===== config.mk =====
export PLATFORM = ihp-sg13g2
export DESIGN_NAME = regfile_wr_ctrl_flat
export DESIGN_NICKNAME = d
export VERILOG_FILES = /design/src/rtl/regfile_wr_ctrl_if.sv /design/src/rtl/regfile_wr_ctrl.sv /design/src/flat_wrapper.sv
export SDC_FILE = /design/constraint.sdc
export NUM_CORES = 1
export LEC_CHECK = 0
export BUFFER_PORTS_ARGS = -buffer_cell sg13g2_buf_2
export CORE_AREA = 30 30 93 96
export DETAILED_ROUTE_END_ITERATION = 10
export DIE_AREA = 0 0 123 126
export GPL_TIMING_DRIVEN = 0
export HOLD_SLACK_MARGIN = 0.1
export PLACE_DENSITY = 0.75
export SYNTH_ARGS = -nofsm -noshare
export SYNTH_HDL_FRONTEND = slang
export SYNTH_SLANG_ARGS = --single-unit
export TNS_END_PERCENT = 20

===== constraint.sdc =====
create_clock -name clk -period 1.5 [get_ports clk]
set_input_delay 0.3 -clock clk [delete_from_list [all_inputs] [get_ports clk]]
set_output_delay 0.3 -clock clk [all_outputs]
set_load 0.01 [all_outputs]

===== src/rtl/regfile_wr_ctrl_if.sv =====
// Write-port bus for regfile_wr_ctrl: two requester handshakes, clear control,
// and the register-file write port driven by the controller.
interface regfile_wr_ctrl_if #(
  parameter int DATA_W = 8,
  parameter int ADDR_W = 3
);
  logic              req0_valid;
  logic [ADDR_W-1:0] req0_addr;
  logic [DATA_W-1:0] req0_data;
  logic              req0_ack;
  logic              req1_valid;
  logic [ADDR_W-1:0] req1_addr;
  logic [DATA_W-1:0] req1_data;
  logic              req1_ack;
  logic              clear_start;
  logic              clear_busy;
  logic              clear_done;
  logic              wr_en;
  logic [ADDR_W-1:0] wr_addr;
  logic [DATA_W-1:0] wr_data;

  // Requester / client side
  modport master (
    output req0_valid, req0_addr, req0_data,
    output req1_valid, req1_addr, req1_data,
    output clear_start,
    input  req0_ack, req1_ack, clear_busy, clear_done,
    input  wr_en, wr_addr, wr_data
  );

  // Controller side
  modport slave (
    input  req0_valid, req0_addr, req0_data,
    input  req1_valid, req1_addr, req1_data,
    input  clear_start,
    output req0_ack, req1_ack, clear_busy, clear_done,
    output wr_en, wr_addr, wr_data
  );
endinterface


===== src/rtl/regfile_wr_ctrl.sv =====
// Write-port controller for the 8x8 register file. Two requesters share the
// single write port under round-robin arbitration; a clear sequence can zero
// every register. All outputs are registered and feed the regfile directly.
module regfile_wr_ctrl #(
  parameter int DATA_W   = 8,
  parameter int ADDR_W   = 3,
  parameter int NUM_REGS = 8
) (
  input  logic             clk,
  input  logic             reset,
  regfile_wr_ctrl_if.slave bus
);

  localparam int NUM_REQ = 2;

  typedef enum logic {IDLE, CLEAR} state_t;

  state_t state_q, state_d;

  // Index of the most recently granted requester; 1 at reset so req0 wins the first tie.
  logic last_q, last_d;

  logic              wr_en_q,   wr_en_d;
  logic [ADDR_W-1:0] wr_addr_q, wr_addr_d;
  logic [DATA_W-1:0] wr_data_q, wr_data_d;
  logic [NUM_REQ-1:0] ack_q, ack_d;
  logic              busy_q, busy_d;
  logic              done_q, done_d;

  // Requester inputs gathered into packed per-requester arrays
  logic [NUM_REQ-1:0]             req_valid;
  logic [NUM_REQ-1:0][ADDR_W-1:0] req_addr;
  logic [NUM_REQ-1:0][DATA_W-1:0] req_data;
  logic [NUM_REQ-1:0]             eligible;

  logic              grant;
  logic [ADDR_W-1:0] clr_addr_nx;

  assign req_valid = {bus.req1_valid, bus.req0_valid};
  assign req_addr  = {bus.req1_addr,  bus.req0_addr};
  assign req_data  = {bus.req1_data,  bus.req0_data};

  // A request whose ack is currently visible is still held by its owner; never re-grant it.
  for (genvar i = 0; i < NUM_REQ; i++) begin : g_elig
    assign eligible[i] = req_valid[i] & ~ack_q[i];
  end

  // Round-robin pick: a lone eligible requester wins, a tie goes to the one not granted last.
  always_comb begin
    grant = 1'b0;
    if (eligible == 2'b11) grant = ~last_q;
    else                   grant = eligible[1];
  end

  assign clr_addr_nx = wr_addr_q + 1'b1;

  // Next-state and next-output logic
  always_comb begin
    state_d   = state_q;
    last_d    = last_q;
    wr_en_d   = 1'b0;
    wr_addr_d = wr_addr_q;
    wr_data_d = wr_data_q;
    ack_d     = '0;
    busy_d    = 1'b0;
    done_d    = 1'b0;
    case (state_q)
      IDLE: begin
        if (bus.clear_start) begin
          // Clear takes priority over any pending request this cycle.
          state_d   = CLEAR;
          wr_en_d   = 1'b1;
          wr_addr_d = '0;
          wr_data_d = '0;
          busy_d    = 1'b1;
          done_d    = (NUM_REGS == 1);
        end else if (|eligible) begin
          wr_en_d      = 1'b1;
          wr_addr_d    = req_addr[grant];
          wr_data_d    = req_data[grant];
          ack_d[grant] = 1'b1;
          last_d       = grant;
        end
      end
      CLEAR: begin
        // The cycle showing the final clear write still belongs to CLEAR, so
        // arbitration only resumes the cycle after clear_done.
        if (done_q) begin
          state_d = IDLE;
        end else begin
          wr_en_d   = 1'b1;
          wr_addr_d = clr_addr_nx;
          wr_data_d = '0;
          busy_d    = 1'b1;
          done_d    = (clr_addr_nx == ADDR_W'(NUM_REGS - 1));
        end
      end
      default: state_d = IDLE;
    endcase
  end

  // State and output registers; reset aborts any sequence immediately.
  always_ff @(posedge clk or posedge reset) begin
    if (reset) begin
      state_q   <= IDLE;
      last_q    <= 1'b1;
      wr_en_q   <= 1'b0;
      wr_addr_q <= '0;
      wr_data_q <= '0;
      ack_q     <= '0;
      busy_q    <= 1'b0;
      done_q    <= 1'b0;
    end else begin
      state_q   <= state_d;
      last_q    <= last_d;
      wr_en_q   <= wr_en_d;
      wr_addr_q <= wr_addr_d;
      wr_data_q <= wr_data_d;
      ack_q     <= ack_d;
      busy_q    <= busy_d;
      done_q    <= done_d;
    end
  end

  assign bus.wr_en      = wr_en_q;
  assign bus.wr_addr    = wr_addr_q;
  assign bus.wr_data    = wr_data_q;
  assign bus.req0_ack   = ack_q[0];
  assign bus.req1_ack   = ack_q[1];
  assign bus.clear_busy = busy_q;
  assign bus.clear_done = done_q;

endmodule


===== src/flat_wrapper.sv =====
// flat-port wrapper written by rule: the top's interface ports become plain ports
module regfile_wr_ctrl_flat 
#(
  parameter int DATA_W   = 8,
  parameter int ADDR_W   = 3,
  parameter int NUM_REGS = 8
)
  (clk, reset, bus_req0_valid, bus_req0_addr, bus_req0_data, bus_req1_valid, bus_req1_addr, bus_req1_data, bus_clear_start, bus_req0_ack, bus_req1_ack, bus_clear_busy, bus_clear_done, bus_wr_en, bus_wr_addr, bus_wr_data);
  regfile_wr_ctrl_if #(.DATA_W(DATA_W), .ADDR_W(ADDR_W)) bus_i ();
  input  logic clk;
  input  logic reset;
  input wire logic [$bits(bus_i.req0_valid)-1:0] bus_req0_valid;
  input wire logic [$bits(bus_i.req0_addr)-1:0] bus_req0_addr;
  input wire logic [$bits(bus_i.req0_data)-1:0] bus_req0_data;
  input wire logic [$bits(bus_i.req1_valid)-1:0] bus_req1_valid;
  input wire logic [$bits(bus_i.req1_addr)-1:0] bus_req1_addr;
  input wire logic [$bits(bus_i.req1_data)-1:0] bus_req1_data;
  input wire logic [$bits(bus_i.clear_start)-1:0] bus_clear_start;
  output wire logic [$bits(bus_i.req0_ack)-1:0] bus_req0_ack;
  output wire logic [$bits(bus_i.req1_ack)-1:0] bus_req1_ack;
  output wire logic [$bits(bus_i.clear_busy)-1:0] bus_clear_busy;
  output wire logic [$bits(bus_i.clear_done)-1:0] bus_clear_done;
  output wire logic [$bits(bus_i.wr_en)-1:0] bus_wr_en;
  output wire logic [$bits(bus_i.wr_addr)-1:0] bus_wr_addr;
  output wire logic [$bits(bus_i.wr_data)-1:0] bus_wr_data;
  assign bus_i.req0_valid = bus_req0_valid;
  assign bus_i.req0_addr = bus_req0_addr;
  assign bus_i.req0_data = bus_req0_data;
  assign bus_i.req1_valid = bus_req1_valid;
  assign bus_i.req1_addr = bus_req1_addr;
  assign bus_i.req1_data = bus_req1_data;
  assign bus_i.clear_start = bus_clear_start;
  assign bus_req0_ack = bus_i.req0_ack;
  assign bus_req1_ack = bus_i.req1_ack;
  assign bus_clear_busy = bus_i.clear_busy;
  assign bus_clear_done = bus_i.clear_done;
  assign bus_wr_en = bus_i.wr_en;
  assign bus_wr_addr = bus_i.wr_addr;
  assign bus_wr_data = bus_i.wr_data;
  regfile_wr_ctrl #(.DATA_W(DATA_W), .ADDR_W(ADDR_W), .NUM_REGS(NUM_REGS)) u_core (.clk(clk), .reset(reset), .bus(bus_i));
endmodule

==> metrics.md, run 1 <==
| Metric | Value |
|---|---|
| Top cells by area, synth | `dfrbpq_1, mux2_1, a22oi_1` |
| Setup violators final | `0` |
| Design area | `1970 sq um` |
| Initial core utilization | `37.1%` |
| CTS buffer count | `5` |
| Total Power | `1.36 mW` |
| Worst setup EP type | `flip-flop` |
| Worst Skew | `0.00678 ns` |
| Die Area | `15,500 sq um` |
| Die width | `123 microns` |
| Max Freq | `714 MHz` |
| Hold path startpoint | `bus_clear_start` |
| DRC viols | `0` |
| Placed inst area | `1910 sq um` |
| Worst Path Class, Setup | `reg2reg` |
| Setup bufs post-CTS | `0` |
| Post-synth top area share | `55.9%` |
| Yosys reg bits | `17` |
| CP Launch Type | `flip-flop` |
| Via count | `747` |
| Final Hold Vio Count | `0` |
| DRT Wirelength | `3960 microns` |
| RR Startpoint | `u_core.ack_q[0]` |
| Worst min-delay path class | `in2reg` |
| RSZ-0062 raised after global routing | `no` |
| Worst r2r dst | `u_core.bus.wr_data[0]` |
| Core area | `4010 sq um` |
| Hold path depth | `2` |
| Worst r2r path cells | `7` |
| Measured slew at the worst slew-check pin | `0.340 ns` |
| Leakage | `137 nW` |
| # resized after CTS | `0` |
| WL/cell | `29.6 microns` |
| Max-fanout violation count | `0` |
| Cell taking the most area after synthesis | `dfrbpq_1` |
| Total clock sinks | `17` |
| Tcrit/Tclk final | `93.4%` |
| Maximum level of the CTS H-tree | `2` |
| Die height | `126 microns` |
| Syn nets | `106` |
| Fin nets | `160` |
| GRT Resource Usage Total | `3.58%` |
| Ant diodes | `0` |
| TritonCTS clock tree | `built` |
| Area Growth Syn to Fin | `32.2%` |
| Final Util | `49.1%` |
| Yosys cell types | `18` |
| First-pass GRT wire length | `5700 microns` |
| Pin count of the biggest net entering global routing | `9` |
| Slew Viols, Final | `0` |
| Maxcap violations | `0` |
| Syn Area/Cell | `18.9 sq um` |
| Tapcells inserted | `0` |
| Antenna violations before repair | `0` |
| Dpl cells | `126` |
| Placed wire-length estimate | `3320 microns` |
| Drt pass-1 iters | `4` |
| Hold_buf cts | `0` |
| Power per Cell Area | `690 nW/um^2` |
| Vias in the first global route | `781` |
| Max Root-Sink Buffers | `2` |
| Clk Latency, worst-skew pair | `0.19 ns` |
| Register area share after synthesis | `55.9%` |
| Outcome | `completed` |
| Reg2reg setup slack | `0.1 ns` |
| I/O Pins | `43` |
| Netlist Area Pre-Place | `1490 sq um` |
| Slew HR | `86.4%` |
| Worst hold margin | `0.257 ns` |
| Clk slew on worst S/H paths | `0.06 ns` |
| Syn Inst Count | `79` |
| Final ANT Viol Nets | `0` |
| Site Rows | `17` |
| CTS root buf | `buf_2` |
| Vias per cell | `5.57` |
| Hold Path Sink | `u_core.ack_q[1]` |
| IO buf count | `42` |
| GPL Wtd Cong | `0.580` |
| Fillers | `243` |
| WP data required | `1.58 ns` |
| Crit Path Max Fanout | `8` |
| Peak supply drop | `3.83 mV` |
| YS warnings | `1` |
| Post-route insts no fill | `134` |
| Share of post-route cells with drive strength above 1 | `37.3%` |
| CP arrival | `1.48 ns` |
| Grt total ovfl | `0` |
| Starting DRT DRC Count | `43` |
| Min Tclk post-route | `1.40 ns` |
-- cell type report --
| cell class | instances | area, sq um | area share, % |
|---|---|---|---|
| sequential | 17 | 833 | 42.3 |
| multi-input combinational | 47 | 550 | 27.9 |
| timing repair buffer | 47 | 417 | 21.2 |
| inverter | 12 | 65.3 | 3.32 |
| clock buffer | 5 | 45.4 | 2.30 |
| buffer | 3 | 41.7 | 2.12 |
| clock inverter | 3 | 16.3 | 0.829 |
-- registers in the layout, summed over array words and instances (netlist names) --
name                   flops
u_core.bus.wr_data         8
u_core.bus.wr_addr         3
u_core.ack_q               2
u_core.bus.clear_busy      1
u_core.bus.clear_done      1
u_core.bus.wr_en           1
u_core.last_q              1
-- cells in the mapped netlist (all sizes together) --
master	number
buf	3
nand3	2
mux2	11
and2	2
inv	12
nor2	5
a21o	1
xnor2	1
nand2	2
dfrbpq	17
a22oi	9
a221oi	1
nand2b	1
nand3b	1
nor4	1
o21ai	4
nor2b	6
-- layout by cell type, fill, tap and decap left out --
master    netlist  final
a21o_1          1      1
a221oi_1        1      1
a22oi_1         9      9
and2_1          2      2
buf_1           0      5
buf_2           2     49
buf_8           1      1
dfrbpq_1       17     17
inv_1          12     15
mux2_1         11     11
nand2_1         2      2
nand2b_1        1      1
nand3_1         2      2
nand3b_1        1      1
nor2_1          5      5
nor2b_1         6      6
nor4_1          1      1
o21ai_1         4      4
xnor2_1         1      1
-- logic make-up after synthesis --
family / after synthesis / synth area share (%)
compound gates: 15 / 10.8
xor+xnor: 1 / 0.975
buf+inv: 15 / 7.19
flops: 17 / 55.9
mux: 11 / 13.4
simple gates: 20 / 11.7
-- worst max-delay path, stage by stage (launching register included) --
cell	delay, ns
dfrbpq_1	0.19
nand2b_1	0.10
o21ai_1	0.30
buf_8	0.16
buf_1	0.20
mux2_1	0.22
a22oi_1	0.08
inv_1	0.05
-- layer usage --
metal	wire (microns)	share of wire (%)	up-vias	track usage, %
Metal5	0	0	-	0
Metal4	62	1.6	0	0
Metal3	1990	50	8	6.12
Metal2	1910	48	347	8.46
Metal1	-	-	392	-
-- per-stage QoR --
stage / setup TNS [ns] / worst slack [ns]
after floorplan: 0 / 0.383
after global placement: 0 / 0.231
after detailed placement: -0.232 / -0.0583
after CTS: 0 / 0.0728
after global routing: 0 / 0.00312
final: 0 / 0.0986
-- how the worst max path moves through the flow --
| stage | from | to | slack [ns] | cells past startpoint |
|---|---|---|---|---|
| 6_report | u_core.ack_q[0] | u_core.bus.wr_data[0] | 0.1 | 7 |
| 3_5_place_dp | bus_req0_valid | u_core.bus.wr_data[0] | -0.06 | 8 |
| 3_3_place_gp | bus_req0_valid | u_core.bus.wr_data[0] | 0.23 | 7 |
| 5_1_grt | u_core.ack_q[0] | u_core.bus.wr_data[0] | 0.003 | 7 |
| 4_1_cts | u_core.ack_q[0] | u_core.bus.wr_data[0] | 0.07 | 7 |
| 2_1_floorplan | bus_req0_valid | u_core.bus.wr_data[0] | 0.38 | 6 |
-- report_power, final --
group / internal, mW / total, mW / switching, mW
Clock: 0.0722 / 0.179 / 0.107
Combinational: 0.197 / 0.374 / 0.177
Sequential: 0.748 / 0.806 / 0.0579
Note: power is estimated with default switching activity, not from simulation.
==> inputs of run 2 (changes only) <==
--- a/config.mk
+++ b/config.mk
@@ -7,6 +7,7 @@
 export LEC_CHECK = 0
 export BUFFER_PORTS_ARGS = -buffer_cell sg13g2_buf_2
 export CORE_AREA = 30 30 93 96
+export CTS_BUF_LIST = sg13g2_buf_16
 export DETAILED_ROUTE_END_ITERATION = 10
 export DIE_AREA = 0 0 123 126
 export GPL_TIMING_DRIVEN = 0
==> metrics.md, run 2 (synthesis gave the netlist of run 1 again) <==
| Metric | Value |
|---|---|
| Outcome | `completed` |
| Sequential cell area | `833 sq um (unchanged)` |
| Total clock sinks | `17 (unchanged)` |
| Hold_buf cts | `0 (unchanged)` |
| Power per Cell Area | `855 nW/um^2 (+24%)` |
| Slew HR | `86.2% (-0.26 points)` |
| Metal3 Use GR | `6.19% (+0.068 points)` |
| Total Power | `1.84 mW (+35%)` |
| Antenna violations before repair | `0 (unchanged)` |
| Hold path depth | `2 (unchanged)` |
| Most common cell after layout, fill and taps aside | `buf_2` |
| Peak supply drop | `3.85 mV (+0.40%)` |
| Vias in the first global route | `771 (-1.3%)` |
| Fin nets | `160 (unchanged)` |
| Core area | `4010 sq um (unchanged)` |
| Sw power | `0.396 mW (+16%)` |
| Max Freq | `704 MHz (-1.4%)` |
| Pin count of the biggest net entering global routing | `9 (unchanged)` |
| Leakage | `133 nW (-3.1%)` |
| CP arrival | `1.44 ns (-0.04 ns)` |
| Tcrit/Tclk final | `94.7% (+1.3 points)` |
| Sw frac | `21.5% (-3.6 points)` |
| Clk Latency, worst-skew pair | `0.13 ns (-0.06 ns)` |
| Ant diodes | `0 (unchanged)` |
| Worst r2r path cells | `7 (unchanged)` |
| Flop pwr share | `44.2% (-15 points)` |
| Slew Viols, Final | `0 (unchanged)` |
| Max Root-Sink Buffers | `2 (unchanged)` |
| Initial core utilization | `37.1% (unchanged)` |
| Worst Skew | `0.00133 ns (-0.00545 ns)` |
| Maxcap violations | `0 (unchanged)` |
| Clk slew on worst S/H paths | `0.02 ns (-0.04 ns)` |
| CTS buffer count | `5 (unchanged)` |
| DRC viols | `0 (unchanged)` |
| Measured slew at the worst slew-check pin | `0.347 ns (+0.00649 ns)` |
| Metal2 Use GR | `8.69% (+0.24 points)` |
| Starting DRT DRC Count | `38 (-12%)` |
| DRT Wirelength | `3940 microns (-0.50%)` |
| CP endpoint | `u_core.bus.wr_data[0]` |
| Placed wire-length estimate | `3320 microns (unchanged)` |
| Die width | `123 microns (unchanged)` |
| TritonCTS clock tree | `built` |
| Site Rows | `17 (unchanged)` |
| Grt total ovfl | `0 (unchanged)` |
| Most frequent cells in the layout | `buf_2, dfrbpq_1, inv_1` |
| Worst r2r dst | `u_core.bus.wr_data[0]` |
| Max reg flops | `8 (unchanged)` |
| RSZ-0062 raised after global routing | `no` |
| RR Startpoint | `u_core.ack_q[0]` |
| Reg2reg setup slack | `0.09 ns (about the same)` |
| Min Tclk post-route | `1.42 ns (+0.0195 ns)` |
| Metal4 usage | `0% (unchanged)` |
| Via count | `719 (-3.7%)` |
| Setup violators final | `0 (unchanged)` |
| CTS root buf | `buf_16` |
| Area Growth Syn to Fin | `44.3%` |
| Max-fanout violation count | `0 (unchanged)` |
| PnR worst setup slack | `0.0791 ns (-0.0195 ns)` |
| P_int | `1.44 mW (+42%)` |
| Worst Setup SP | `bus_req0_valid` |
| Die Area | `15,500 sq um (unchanged)` |
| Worst min-delay path class | `reg2reg` |
| Tapcells inserted | `0 (unchanged)` |
| WP data required | `1.52 ns (-0.06 ns)` |
| Crit Path Max Fanout | `8 (unchanged)` |
| Maximum level of the CTS H-tree | `2 (unchanged)` |
| GPL Wtd Cong | `0.580 (unchanged)` |
| Logic gate share of total power | `20.3% (-7.2 points)` |
| GRT Resource Usage Total | `3.65% (+0.071 points)` |
| Area of the multi-input gates | `550 sq um (unchanged)` |
| Die height | `126 microns (unchanged)` |
| Setup bufs post-CTS | `0 (unchanged)` |
| Drt pass-1 iters | `4 (unchanged)` |
| # resized after CTS | `0 (unchanged)` |
| Worst setup EP type | `flip-flop` |
| Share of post-route cells with drive strength above 1 | `37.3% (unchanged)` |
| Fillers | `225 (-7.4%)` |
| CP Launch Type | `input pin` |
| Worst hold margin | `0.305 ns (+0.0475 ns)` |
| Clock share of power | `35.5% (+22 points)` |
| Vias per cell | `5.37 (-3.7%)` |
| Setup Slack @ Placement | `-0.0583 ns (unchanged)` |
| GRT busiest layer | `Metal2` |
| Final Util | `53.6% (+4.5 points)` |
| WL/cell | `29.4 microns (-0.50%)` |
| First-pass GRT wire length | `5740 microns (+0.76%)` |
| Worst Path Class, Setup | `in2reg` |
| Final Hold Vio Count | `0 (unchanged)` |
| Final ANT Viol Nets | `0 (unchanged)` |
| I/O Pins | `43 (unchanged)` |
| IO buf count | `42 (unchanged)` |
## run 2: area by class of cell
class	instances	share of cell area, %
Multi-Input combinational cell	47	25.6
Clock inverter	3	0.759
Clock buffer	5	10.5
Inverter	12	3.04
Buffer	3	1.94
Sequential cell	17	38.7
Timing Repair Buffer	47	19.4
## run 2: critical path, stage by stage
cell      delay [ns]
buf_2           0.05
nand2b_1        0.07
o21ai_1         0.30
buf_8           0.16
buf_1           0.20
mux2_1          0.22
a22oi_1         0.08
inv_1           0.05
## run 2: how the worst min path moves through the flow
stage | to | slack (ns) | start
floorplan | u_core.last_q | 0.28 | u_core.last_q
global placement | u_core.last_q | 0.30 | u_core.last_q
detailed placement | u_core.last_q | 0.30 | u_core.last_q
CTS | u_core.last_q | 0.31 | u_core.last_q
global route | u_core.ack_q[1] | 0.32 | bus_clear_start
finish | u_core.bus.clear_done | 0.30 | u_core.bus.wr_addr[1]
## run 2: layer usage
metal | share of wire, % | wire length, microns
Metal4 | 3.2 | 126
Metal3 | 49 | 1920
Metal5 | 0 | 0
Metal2 | 48 | 1900
## run 2: power by group through the flow
stage	clock network (mW)	registers (mW)	logic, mW
floorplan	0	0.821	0.218
global placement	0	0.814	0.359
detailed placement	0	0.816	0.376
CTS	0.658	0.814	0.380
global route	0.673	0.824	0.412
finish	0.652	0.812	0.373
## run 2: stage by stage
step | area, sq um | std cells | setup TNS, ns
finish | 2150 | 134 | 0
global route | 2150 | 134 | 0
CTS | 2150 | 134 | 0
detailed placement | 1910 | 126 | -0.232
global placement | 1870 | 121 | 0
floorplan | 1490 | 79 | 0
==> inputs of run 3 (changes only) <==
--- a/config.mk
+++ b/config.mk
@@ -5,6 +5,7 @@
 export SDC_FILE = /design/constraint.sdc
 export NUM_CORES = 1
 export LEC_CHECK = 0
+export ABC_AREA = 1
 export BUFFER_PORTS_ARGS = -buffer_cell sg13g2_buf_2
 export CORE_AREA = 30 30 93 96
 export CTS_BUF_LIST = sg13g2_buf_16
@@ -12,7 +13,8 @@
 export DIE_AREA = 0 0 123 126
 export GPL_TIMING_DRIVEN = 0
 export HOLD_SLACK_MARGIN = 0.1
-export PLACE_DENSITY = 0.75
+export PLACE_DENSITY = 0.79
+export SLEW_MARGIN = 20
 export SYNTH_ARGS = -nofsm -noshare
 export SYNTH_HDL_FRONTEND = slang
 export SYNTH_SLANG_ARGS = --single-unit
==> metrics.md, run 3 <==
| Metric | Value |
|---|---|
| Total clock sinks | `17 (unchanged)` |
| Hold Path Sink | `u_core.bus.clear_done` |
| Die height | `126 microns (unchanged)` |
| WL/cell | `26.3 microns (-10%)` |
| DRT Wirelength | `4450 microns (+13%)` |
| Worst min-delay path class | `reg2reg` |
| Setup TNS | `0 ns (unchanged)` |
| Worst setup EP type | `flip-flop` |
| DRC viols | `0 (unchanged)` |
| Register area share after synthesis | `50.9% (-5.0 points)` |
| Fin nets | `195 (+22%)` |
| CTS root buf | `buf_16` |
| Yosys cell types | `17 (-1)` |
| Initial core utilization | `40.8% (+3.6 points)` |
| Leakage | `123 nW (-7.5%)` |
| CTS buffer count | `5 (unchanged)` |
| CP Launch Type | `flip-flop` |
| Die Area | `15,500 sq um (unchanged)` |
| Setup violators final | `0 (unchanged)` |
| # resized after CTS | `0 (unchanged)` |
| Clk slew on worst S/H paths | `0.02 ns (about the same)` |
| Area Growth Syn to Fin | `41.3%` |
| Tapcells inserted | `0 (unchanged)` |
| Vias per cell | `5.30 (-1.2%)` |
| Core area | `4010 sq um (unchanged)` |
| Syn Inst Count | `112 (+42%)` |
| Most frequent cells in the layout | `buf_2, nand2_1, inv_1` |
| Yosys reg bits | `17 (unchanged)` |
| Syn Area/Cell | `14.6 sq um (-23%)` |
| Slew Viols, Final | `0 (unchanged)` |
| Final ANT Viol Nets | `0 (unchanged)` |
| RR Startpoint | `u_core.bus.clear_busy` |
| Most common cell after layout, fill and taps aside | `buf_2` |
| GRT Resource Usage Total | `3.96% (+0.31 points)` |
| Ant diodes | `0 (unchanged)` |
| Synth top cells by count | `nand2_1, o21ai_1, dfrbpq_1, inv_1, a21oi_1` |
| Outcome | `completed` |
| Share of post-route cells with drive strength above 1 | `33.7% (-3.6 points)` |
| Metal3 WL | `1730 microns (-9.9%)` |
| Tcrit/Tclk final | `71.1% (-24 points)` |
| Die width | `123 microns (unchanged)` |
| Clk Latency, worst-skew pair | `0.13 ns (about the same)` |
| Cell taking the most area after synthesis | `dfrbpq_1` |
| Peak supply drop | `4.69 mV (+22%)` |
| Hold_buf cts | `0 (unchanged)` |
| Hold path startpoint | `u_core.bus.clear_done` |
| Top FF cell, synth | `dfrbpq_1` |
| Antenna violations before repair | `0 (unchanged)` |
| Worst Skew | `0.00314 ns (+0.00181 ns)` |
| Maximum level of the CTS H-tree | `2 (unchanged)` |
| Max reg flops | `8 (unchanged)` |
| Maxcap violations | `0 (unchanged)` |
| Site Rows | `17 (unchanged)` |
| Hold path depth | `1 (-1)` |
| Starting DRT DRC Count | `58 (+53%)` |
| YS warnings | `1 (unchanged)` |
| PnR worst setup slack | `0.434 ns (+0.355 ns)` |
| IO buf count | `42 (unchanged)` |
| WP data required | `1.51 ns (about the same)` |
| TritonCTS clock tree | `built` |
| Min Tclk post-route | `1.07 ns (-0.355 ns)` |
| Metal4 WL | `183 microns (+45%)` |
| Via count | `896 (+25%)` |
| Max Root-Sink Buffers | `2 (unchanged)` |
| Grt total ovfl | `0 (unchanged)` |
| First-pass GRT wire length | `6420 microns (+12%)` |
| Drt pass-1 iters | `4 (unchanged)` |
| Power per Cell Area | `838 nW/um^2 (-2.0%)` |
| Total Power | `1.93 mW (+5.3%)` |
| Setup Slack @ Placement | `0.323 ns (+0.381 ns)` |
| Slew HR | `90.5% (+4.3 points)` |
| Crit Path Max Fanout | `8 (unchanged)` |
| Fillers | `228 (+1.3%)` |
| I/O Pins | `43 (unchanged)` |
| Cell with the most instances after synthesis | `nand2_1` |
| Final Hold Vio Count | `0 (unchanged)` |
| RSZ-0062 raised after global routing | `no` |
| Pin count of the biggest net entering global routing | `9 (unchanged)` |
| Netlist Area Pre-Place | `1630 sq um (+9.7%)` |
| Placed inst area | `2070 sq um (+8.4%)` |
| Max Freq | `938 MHz (+33%)` |
| Vias in the first global route | `892 (+16%)` |
| CP arrival | `1.07 ns (-0.37 ns)` |
| Reg2reg setup slack | `0.43 ns (+0.34 ns)` |
| Design area | `2310 sq um (+7.4%)` |
| GPL Wtd Cong | `0.517 (-11%)` |
| Worst r2r dst | `u_core.bus.wr_addr[0]` |
| Post-synth top area share | `50.9% (-5.0 points)` |
| Top cells by area, synth | `dfrbpq_1, o21ai_1, nand2_1` |
| Worst Path Class, Setup | `reg2reg` |
| Syn nets | `139 (+31%)` |
| Placed wire-length estimate | `3690 microns (+11%)` |
| Max-fanout violation count | `0 (unchanged)` |
| Worst r2r path cells | `7 (unchanged)` |
| Measured slew at the worst slew-check pin | `0.239 ns (-0.108 ns)` |
| Setup bufs post-CTS | `0 (unchanged)` |
| Metal2 Wirelength | `2540 microns (+34%)` |
-- run 3: worst max path at each step --
| stage | startpoint | end | slack, ns | cells past startpoint |
|---|---|---|---|---|
| after floorplan | bus_clear_start | u_core.bus.wr_addr[0] | 0.65 | 6 |
| after global placement | bus_clear_start | u_core.bus.wr_addr[0] | 0.52 | 7 |
| after detailed placement | bus_clear_start | u_core.bus.wr_addr[0] | 0.32 | 8 |
| after CTS | u_core.bus.clear_busy | u_core.bus.wr_addr[0] | 0.42 | 7 |
| after global routing | u_core.bus.clear_busy | u_core.bus.wr_data[2] | 0.33 | 7 |
| final | u_core.bus.clear_busy | u_core.bus.wr_addr[0] | 0.43 | 7 |
-- run 3: final cells by class --
| class | count | area, sq um | area share (%) |
|---|---|---|---|
| Sequential cell | 17 | 833 | 36.1 |
| Multi-Input combinational cell | 73 | 622 | 26.9 |
| Timing Repair Buffer | 49 | 432 | 18.7 |
| Clock buffer | 5 | 227 | 9.82 |
| Inverter | 17 | 94.3 | 4.08 |
| Buffer | 5 | 85.3 | 3.69 |
| Clock inverter | 3 | 16.3 | 0.707 |
-- run 3: logic make-up after synthesis --
logic type / count (synthesis) / synth area share (%)
compound gates: 30 / 16.6
buf+inv: 22 / 11.0
flops: 17 / 50.9
simple gates: 43 / 21.4
-- run 3: critical path: stages (launching register included) --
cell	delay, ns
dfrbpq_1	0.22
nor2_2	0.12
nand3_1	0.12
nand2_2	0.07
buf_8	0.08
buf_1	0.17
nor2_1	0.07
a21oi_1	0.08
-- run 3: metrics by stage --
stage | hold WS (ns) | util [%] | instances
after detailed placement | 0.278 | 51.5 | 161
after CTS | 0.284 | 57.6 | 169
final | 0.282 | 57.6 | 169
after floorplan | 0.280 | - | 112
after global routing | 0.306 | 57.6 | 169
after global placement | 0.270 | 50.3 | 154
-- run 3: routing by layer --
layer / track usage, % / part of all wire (%) / vias to the layer above
Metal2: 10.7 / 57 / 375
Metal3: 5.76 / 39 / 33
Metal5: 0 / 0 / -
Metal4: 0 / 4.1 / 0
Metal1: - / - / 488
-- run 3: power by group --
part | switching [mW] | internal [mW] | total [mW]
registers | 0.0567 | 0.777 | 0.833
clock network | 0.162 | 0.490 | 0.652
logic | 0.248 | 0.201 | 0.449
